--- src/rtl/adder_pkg.sv ---
// Shared types and sizing helpers for the chunked serial adder.
package adder_pkg;

  typedef enum logic {
    IDLE = 1'b0,
    RUN  = 1'b1
  } state_t;

  // Counter width for a given chunk count; never narrower than one bit.
  function automatic int cnt_width(input int nchunk);
    return (nchunk > 1) ? $clog2(nchunk) : 1;
  endfunction

endpackage

--- src/rtl/chunk_adder.sv ---
// Combinational CHUNK-bit ripple adder built from full-adder cells.
module chunk_adder #(
  parameter int CHUNK = 4
) (
  input  logic [CHUNK-1:0] a,
  input  logic [CHUNK-1:0] b,
  input  logic             ci,
  output logic [CHUNK-1:0] s,
  output logic             co,
  output logic             c_msb_in
);

  logic [CHUNK:0] c;

  assign c[0] = ci;

  for (genvar i = 0; i < CHUNK; i++) begin : g_fa
    assign s[i]   = a[i] ^ b[i] ^ c[i];
    assign c[i+1] = (a[i] & b[i]) | (c[i] & (a[i] ^ b[i]));
  end

  // The carry into the top bit is only meaningful on the last chunk, where it feeds overflow.
  assign co       = c[CHUNK];
  assign c_msb_in = c[CHUNK-1];

endmodule

--- src/rtl/chunked_serial_adder.sv ---
// Multi-cycle add/subtract: processes CHUNK bits per cycle with a registered carry between chunks.
module chunked_serial_adder
  import adder_pkg::*;
#(
  parameter int WIDTH = 32,
  parameter int CHUNK = 4
) (
  input  logic             clk,
  input  logic             rst_n,
  input  logic             start,
  input  logic [WIDTH-1:0] A,
  input  logic [WIDTH-1:0] B,
  input  logic             Cin,
  input  logic             Sub,
  output logic             busy,
  output logic             done,
  output logic [WIDTH-1:0] S,
  output logic             Cout,
  output logic             Ovf
);

  localparam int NCHUNK = WIDTH / CHUNK;
  localparam int CW     = cnt_width(NCHUNK);
  localparam logic [CW-1:0] LAST = CW'(NCHUNK - 1);

  state_t state, next_state;

  logic [WIDTH-1:0] a_q, b_q;
  logic             sub_q;
  logic             carry_q;
  logic [CW-1:0]    cnt;

  logic [CHUNK-1:0] a_chunk, b_chunk, sum_chunk;
  logic             co_chunk, c_msb;
  logic             accept, last;

  always_ff @(posedge clk) begin
    if (!rst_n) state <= IDLE;
    else        state <= next_state;
  end

  always_comb begin
    next_state = state;
    accept     = 1'b0;
    last       = 1'b0;
    case (state)
      IDLE: begin
        if (start) begin
          next_state = RUN;
          accept     = 1'b1;
        end
      end
      RUN: begin
        if (cnt == LAST) begin
          next_state = IDLE;
          last       = 1'b1;
        end
      end
      default: next_state = IDLE;
    endcase
  end

  assign busy = (state == RUN);

  // Select the active chunk; B is inverted here so subtraction reuses the adder.
  always_comb begin
    a_chunk = '0;
    b_chunk = '0;
    for (int k = 0; k < NCHUNK; k++) begin
      if (cnt == CW'(k)) begin
        a_chunk = a_q[k*CHUNK +: CHUNK];
        b_chunk = b_q[k*CHUNK +: CHUNK] ^ {CHUNK{sub_q}};
      end
    end
  end

  chunk_adder #(
    .CHUNK(CHUNK)
  ) u_chunk_adder (
    .a        (a_chunk),
    .b        (b_chunk),
    .ci       (carry_q),
    .s        (sum_chunk),
    .co       (co_chunk),
    .c_msb_in (c_msb)
  );

  always_ff @(posedge clk) begin
    if (!rst_n) begin
      a_q     <= '0;
      b_q     <= '0;
      sub_q   <= 1'b0;
      carry_q <= 1'b0;
      cnt     <= '0;
      done    <= 1'b0;
      S       <= '0;
      Cout    <= 1'b0;
      Ovf     <= 1'b0;
    end else begin
      done <= last;
      if (accept) begin
        a_q     <= A;
        b_q     <= B;
        sub_q   <= Sub;
        carry_q <= Sub ? 1'b1 : Cin;
        cnt     <= '0;
      end else if (state == RUN) begin
        for (int k = 0; k < NCHUNK; k++) begin
          if (cnt == CW'(k)) S[k*CHUNK +: CHUNK] <= sum_chunk;
        end
        carry_q <= co_chunk;
        cnt     <= cnt + CW'(1);
        if (last) begin
          Cout <= co_chunk;
          Ovf  <= co_chunk ^ c_msb;
        end
      end
    end
  end

endmodule

--- config.mk ---
export PLATFORM = ihp-sg13g2
export DESIGN_NAME = chunked_serial_adder
export DESIGN_NICKNAME = d
export VERILOG_FILES = /design/src/rtl/adder_pkg.sv /design/src/rtl/chunk_adder.sv /design/src/rtl/chunked_serial_adder.sv
export SDC_FILE = /design/constraint.sdc
export NUM_CORES = 1
export LEC_CHECK = 0
export BUFFER_PORTS_ARGS = -buffer_cell sg13g2_buf_4
export CORE_MARGIN = 24
export CORE_UTILIZATION = 40
export CTS_BUF_LIST = sg13g2_buf_2 sg13g2_buf_4 sg13g2_buf_8
export DETAILED_ROUTE_END_ITERATION = 7
export GPL_ROUTABILITY_DRIVEN = 1
export GPL_TIMING_DRIVEN = 0
export PLACE_DENSITY_LB_ADDON = 0.05
export SYNTH_ARGS = -nofsm -noshare
export SYNTH_HDL_FRONTEND = slang
export SYNTH_HIERARCHICAL = 1
export SYNTH_SLANG_ARGS = --single-unit
--- constraint.sdc ---
create_clock -name clk -period 5.15 [get_ports clk]
set_input_delay 0 -clock clk [delete_from_list [all_inputs] [get_ports clk]]
set_output_delay 0 -clock clk [all_outputs]
set_load 0.1 [all_outputs]
==> results of run 1 <==
[area by class of cell]
class,instances,share of cell area [%]
Tie cell,105,5.50
Clock buffer,17,2.89
Clock inverter,7,0.275
Inverter,5,0.209
Multi-Input combinational cell,395,29.4
Sequential cell,105,37.1
Timing Repair Buffer,205,20.6
Buffer,48,4.08
[report_power, final]
| group | switching, uW | internal [uW] |
|---|---|---|
| clock network | 202 | 245 |
| logic | 127 | 132 |
| registers | 11.9 | 1140 |
| total | 341 | 1520 |
[through the flow]
| stage | total power (uW) | hold slack [ps] |
|---|---|---|
| after floorplan | 1310 | 103 |
| after global placement | 1380 | 171 |
| after detailed placement | 1390 | 173 |
| after CTS | 1870 | 18.7 |
| after global routing | 1920 | 125 |
| final | 1860 | 119 |
[worst max-delay path, stage by stage, from the launching register on]
cell and delay, ps:
dfrbpq_1 190, buf_8 90, buf_8 70, buf_1 230, buf_8 150, buf_1 290
mux4_1 340, mux2_1 200, a22oi_1 170, a21o_1 180, a221oi_1 100, a21o_1 170
xnor2_1 100, nor2_1 70, a21oi_1 50, nor2_1 50
[synth_stat cells, types with 5 or more instances]
| library cell | n | share of area [%] |
|---|---|---|
| buf_4 | 6 | 0.89 |
| a21oi_1 | 98 | 9.1 |
| xnor2_1 | 8 | 1.2 |
| nand3_1 | 13 | 1.2 |
| buf_1 | 14 | 1.0 |
| a21o_1 | 5 | 0.65 |
| o21ai_1 | 6 | 0.55 |
| buf_2 | 21 | 1.9 |
| mux4_1 | 10 | 3.9 |
| nor2_1 | 15 | 1.1 |
| and2_1 | 13 | 1.2 |
| dfrbpq_1 | 105 | 52 |
| nand2b_1 | 78 | 7.2 |
| mux2_1 | 30 | 5.5 |
| nand2_1 | 96 | 7.1 |
| buf_8 | 6 | 1.4 |
[cells by family (layout without fill, tap and decap cells)]
kind of cell	count (synthesis)	after routing	share of synthesized area, %
AOI/OAI and AO/OA	116	116	11.2
xor gates and xnor gates	12	12	1.77
buffers and inverters	53	282	6.06
DFF	105	105	52.4
muxes	40	40	9.42
other	1	105	0.0739
and+or+nand+nor	227	227	19.1
[how the worst max path moves through the flow]
stage | from | end | slack (ps)
floorplan | cnt[1] | Ovf | 3400
global placement | cnt[1] | Ovf | 3200
detailed placement | cnt[1] | Ovf | 2570
CTS | cnt[1] | Ovf | 2570
global route | cnt[1] | Ovf | 2390
finish | cnt[1] | Ovf | 2580
[registers in the layout (all words and copies together), names as in the netlist]
signal and flops:
carry_q 1, busy 1, sub_q 1, Cout 1
Ovf 1, S 32, b_q 32, a_q 32
done 1, cnt 3
[metal layers]
layer | vias up | wire length (um)
Metal1 | 2510 | -
Metal2 | 2116 | 12200
Metal3 | 43 | 10400
Metal4 | 0 | 303
Metal5 | - | 0
==> flow_summary.json, run 1 <==
{
  "place_hpwl_mm": 18.0,
  "hold_buffers": 66,
  "drcViolationCount": 0,
  "max_freq_mhz": 390,
  "grt.overflow.total": 0,
  "holdPathEnd": "carry_q",
  "status": "finished, violations left",
  "vias_per_cell": 5.26,
  "finalCritPeriodShare_pct": 49.8,
  "reg2reg_to": "Ovf",
  "layout_commonest_cell": "buf_4",
  "drtPass1Iterations": 4,
  "worstPathRequired_ps": 5270,
  "drt_iter0_markers": 208,
  "fin_util_pct": 58.6,
  "cts_made_buffers": 17,
  "yosysWarningCount": 4,
  "start_util_pct": 41.5,
  "portBuffers": 104,
  "syn_area_um2": 9820,
  "multi_input_area_um2": 4080,
  "worstPathArrival_ps": 2680,
  "grtUsageTotal_pct": 7.46,
  "finClkSkew_ps": 8.58,
  "postLayoutSetupSlackWorst_ps": 2580,
  "r2r_cells": 15,
  "die_w_um": 205,
  "htreeDepth": 4,
  "synth-seq-cells": 105,
  "die_area_um2": 41900,
  "post_dp_cell_area_um2": 12300,
  "dp.cells": 795,
  "setup_viol": 0,
  "ir_drop_v": 0.00156,
  "hold_viol": 0,
  "maxSlewViolCount": 0,
  "grt_pass1_vias": 5044,
  "n_antenna_cell": 0,
  "rr_startpoint": "cnt[1]",
  "clock_sinks": 105,
  "synthDistinctLibCells": 29,
  "grt.busiest_layer": "Metal2",
  "area_delta_synth_final_pct": 41.2,
  "grt_start_max_net_pins": 17,
  "max-cap-violations": 0,
  "grt_pass1_wl_mm": 35.2,
  "path_max_fanout": 8,
  "synthFlopType": "dfrbpq_1",
  "worstSetupEndpointType": "flip-flop",
  "vias": 4669,
  "timing_worst_setup_path_type": "flip-flop to flip-flop",
  "final_cells": 887,
  "final_cell_mix": "buf_4, dfrbpq_1, tiehi",
  "postRouteAntennaNets": 0,
  "metal3_usage_pct": 12.1,
  "gp_congestion": 0.525,
  "worst_pin_slew_ps": 342,
  "power_density_nw_per_um2": 134,
  "crit_path_start_kind": "flip-flop",
  "tap_cells": 0,
  "core_um2": 23700,
  "ctsResizeCount": 0,
  "fill_cells": 1249,
  "nNetsFinal": 951,
  "rows": 40,
  "leakage_uw": 0.713,
  "fin_crit_ps": 2570,
  "wl_per_cell_um": 25.8,
  "grt_setup_unrepaired": "false",
  "ys_seq_area_share_pct": 52.4,
  "io_pins": 105,
  "antenna_found_initial": 0,
  "cts_setup_buffers": 0,
  "drive_gt1_share_pct": 17.9,
  "max_slew_margin_pct": 86.3,
  "cts_buffer_depth": 2,
  "drv_fanout": 1,
  "die_height_um": 205,
  "tns_ps": 0,
  "hold_depth": 5,
  "routed_wl_mm": 22.8,
  "fin_area_um2": 13900,
  "metal4_usage_pct": 0,
  "syn_area_per_cell_um2": 17.7,
  "r2r_setup_slack_ps": 2580,
  "grtUsagemetal2_pct": 18.4,
  "hold_path.class": "input port to flip-flop",
  "syn_inst": 554,
  "cts_tree": "built",
  "root_buffer": "buf_8",
  "clk_pin_slew_ps": 30,
  "worstSkewPairLatency_ps": 240,
  "worstHoldStart": "Cin",
  "regArea_um2": 5140,
  "pre_cts_slack_ps": 2570,
  "violations": "max-fanout violations"
}
(Power assumes the default switching activity.)
==> inputs of run 2 (changes only) <==
==> constraint.sdc (replaced) <==
create_clock -name clk -period 2.25 [get_ports clk]
set_input_delay 0 -clock clk [delete_from_list [all_inputs] [get_ports clk]]
set_output_delay 0 -clock clk [all_outputs]
set_load 0.1 [all_outputs]
==> run 2 against run 1 <==
- the run still ends with max-fanout violations unresolved
- highest routed layer unchanged
- critical path depth unchanged
- power up 130%
- final area up 0.61%
- global-route usage about the same
- largest power group unchanged
- register-to-register slack worse by 2500 ps
- maximum frequency up 21%
==> flow_summary.json, run 2 (synthesized netlist as in run 1, its figures left out) <==
{
  "setup_viol": 0,
  "status": "finished, violations left",
  "max-cap-violations": 0,
  "grt_setup_unrepaired": "true",
  "finalCritPeriodShare_pct": 94.1,
  "power_density_nw_per_um2": 306,
  "die_area_um2": 41900,
  "clk_pin_slew_ps": 30,
  "r2r_cells": 15,
  "cts_tree": "built",
  "fin_crit_ps": 2120,
  "grtUsageTotal_pct": 7.45,
  "finClkSkew_ps": 8.77,
  "timing_worst_setup_path_type": "flip-flop to flip-flop",
  "worstHoldStart": "Cin",
  "htreeDepth": 4,
  "biggestRegsByFlops": "S (32), a_q (32), b_q (32)",
  "vias_per_cell": 5.28,
  "routed_wl_mm": 22.9,
  "gp_congestion": 0.525,
  "start_util_pct": 41.5,
  "core_um2": 23700,
  "fin_util_pct": 59.0,
  "ir_drop_v": 0.00356,
  "drv_fanout": 1,
  "grt_pass1_wl_mm": 35.2,
  "hold_depth": 5,
  "portBuffers": 104,
  "die_height_um": 205,
  "drt_iter0_markers": 192,
  "io_pins": 105,
  "leakage_uw": 0.708,
  "worstSkewPairLatency_ps": 240,
  "multi_input_area_um2": 4080,
  "n_antenna_cell": 0,
  "regArea_um2": 5140,
  "drtPass1Iterations": 4,
  "hold_viol": 0,
  "drcViolationCount": 0,
  "worstSetupEndpointType": "flip-flop",
  "cts_buffer_depth": 2,
  "path_max_fanout": 8,
  "tap_cells": 0,
  "grt_pass1_vias": 5038,
  "place_hpwl_mm": 18.0,
  "postRouteAntennaNets": 0,
  "area_delta_synth_final_pct": 42.0,
  "wl_per_cell_um": 25.6,
  "vias": 4722,
  "whs_ps": 117,
  "reg2reg_to": "Ovf",
  "nNetsFinal": 959,
  "maxSlewViolCount": 0,
  "rows": 40,
  "drive_gt1_share_pct": 18.4,
  "worstPathArrival_ps": 2240,
  "grt.overflow.total": 0,
  "worst_pin_slew_ps": 225,
  "die_w_um": 205,
  "cts_made_buffers": 17,
  "r2r_setup_slack_ps": 130,
  "antenna_found_initial": 0,
  "max_slew_margin_pct": 91.0,
  "hold_path.class": "input port to flip-flop",
  "violations": "max-fanout violations",
  "clock_sinks": 105,
  "holdPathEnd": "carry_q",
  "worstPathRequired_ps": 2370,
  "final_cell_mix": "buf_4, dfrbpq_1, tiehi",
  "root_buffer": "buf_8",
  "max_freq_mhz": 473,
  "fill_cells": 1250,
  "rr_startpoint": "cnt[1]",
  "grt_start_max_net_pins": 17,
  "crit_path_start_kind": "flip-flop",
  "layout_commonest_cell": "buf_4"
}
==> run 2: worst max-delay path: stages (launching register included) <==
cell	delay, ps
dfrbpq_1	190
buf_8	90
buf_8	70
buf_4	130
buf_8	90
buf_4	140
mux4_1	280
mux2_2	180
a22oi_1	120
a21o_1	170
a221oi_1	100
a21o_1	160
xnor2_1	100
nor2_1	70
a21oi_1	50
nor2_1	50
==> run 2: power breakdown <==
group	switching (uW)	total (uW)	internal, uW
clock network	464	1020	560
logic	292	601	309
registers	27.3	2650	2620
==> run 2: per-stage QoR <==
step / cells / setup WS [ps] / area (um2) / setup TNS, ps / total power (uW)
6_report: 895 / 134 / 14000 / 0 / 4270
5_1_grt: 895 / -16.7 / 14000 / -16.7 / 4410
4_1_cts: 886 / 33.2 / 13900 / 0 / 4290
3_5_place_dp: 795 / -327 / 12300 / -4530 / 3190
3_3_place_gp: 762 / 295 / 12100 / 0 / 3160
2_1_floorplan: 658 / 496 / 10600 / 0 / 2990
==> run 2: per-layer routing <==
| metal | wire, um | GRT usage [%] | vias to the layer above |
|---|---|---|---|
| Metal4 | 307 | 0 | 0 |
| Metal2 | 12200 | 18.4 | 2135 |
| Metal5 | 0 | 0 | - |
| Metal3 | 10400 | 12.1 | 60 |
| Metal1 | - | - | 2527 |
==> run 2: worst max path at each step <==
| stage | from | endpoint | slack (ps) | cells after the start |
|---|---|---|---|---|
| final | cnt[1] | Ovf | 130 | 15 |
| after global placement | cnt[1] | Ovf | 300 | 13 |
| after CTS | cnt[1] | Ovf | 30 | 15 |
| after global routing | cnt[1] | Ovf | -20 | 15 |
| after floorplan | cnt[1] | Ovf | 500 | 13 |
| after detailed placement | cnt[1] | Ovf | -330 | 15 |
==> run 2: timing repair <==
item | CTS | global route
pin swaps | 1 | 1
setup endpoints to repair | 24 | 17
hold buffers | 66 | 1
setup buffers | 1 | 7
resized for setup | 5 | 3
endpoints found under the hold margin | 66 | 2
==> run 2: cell type report <==
type | count | area share (%)
inverter | 5 | 0.208
clock buffer | 17 | 2.87
timing repair buffer | 213 | 21.0
sequential | 105 | 36.9
tie | 105 | 5.46
buffer | 48 | 4.10
multi-input combinational | 395 | 29.2
clock inverter | 7 | 0.273
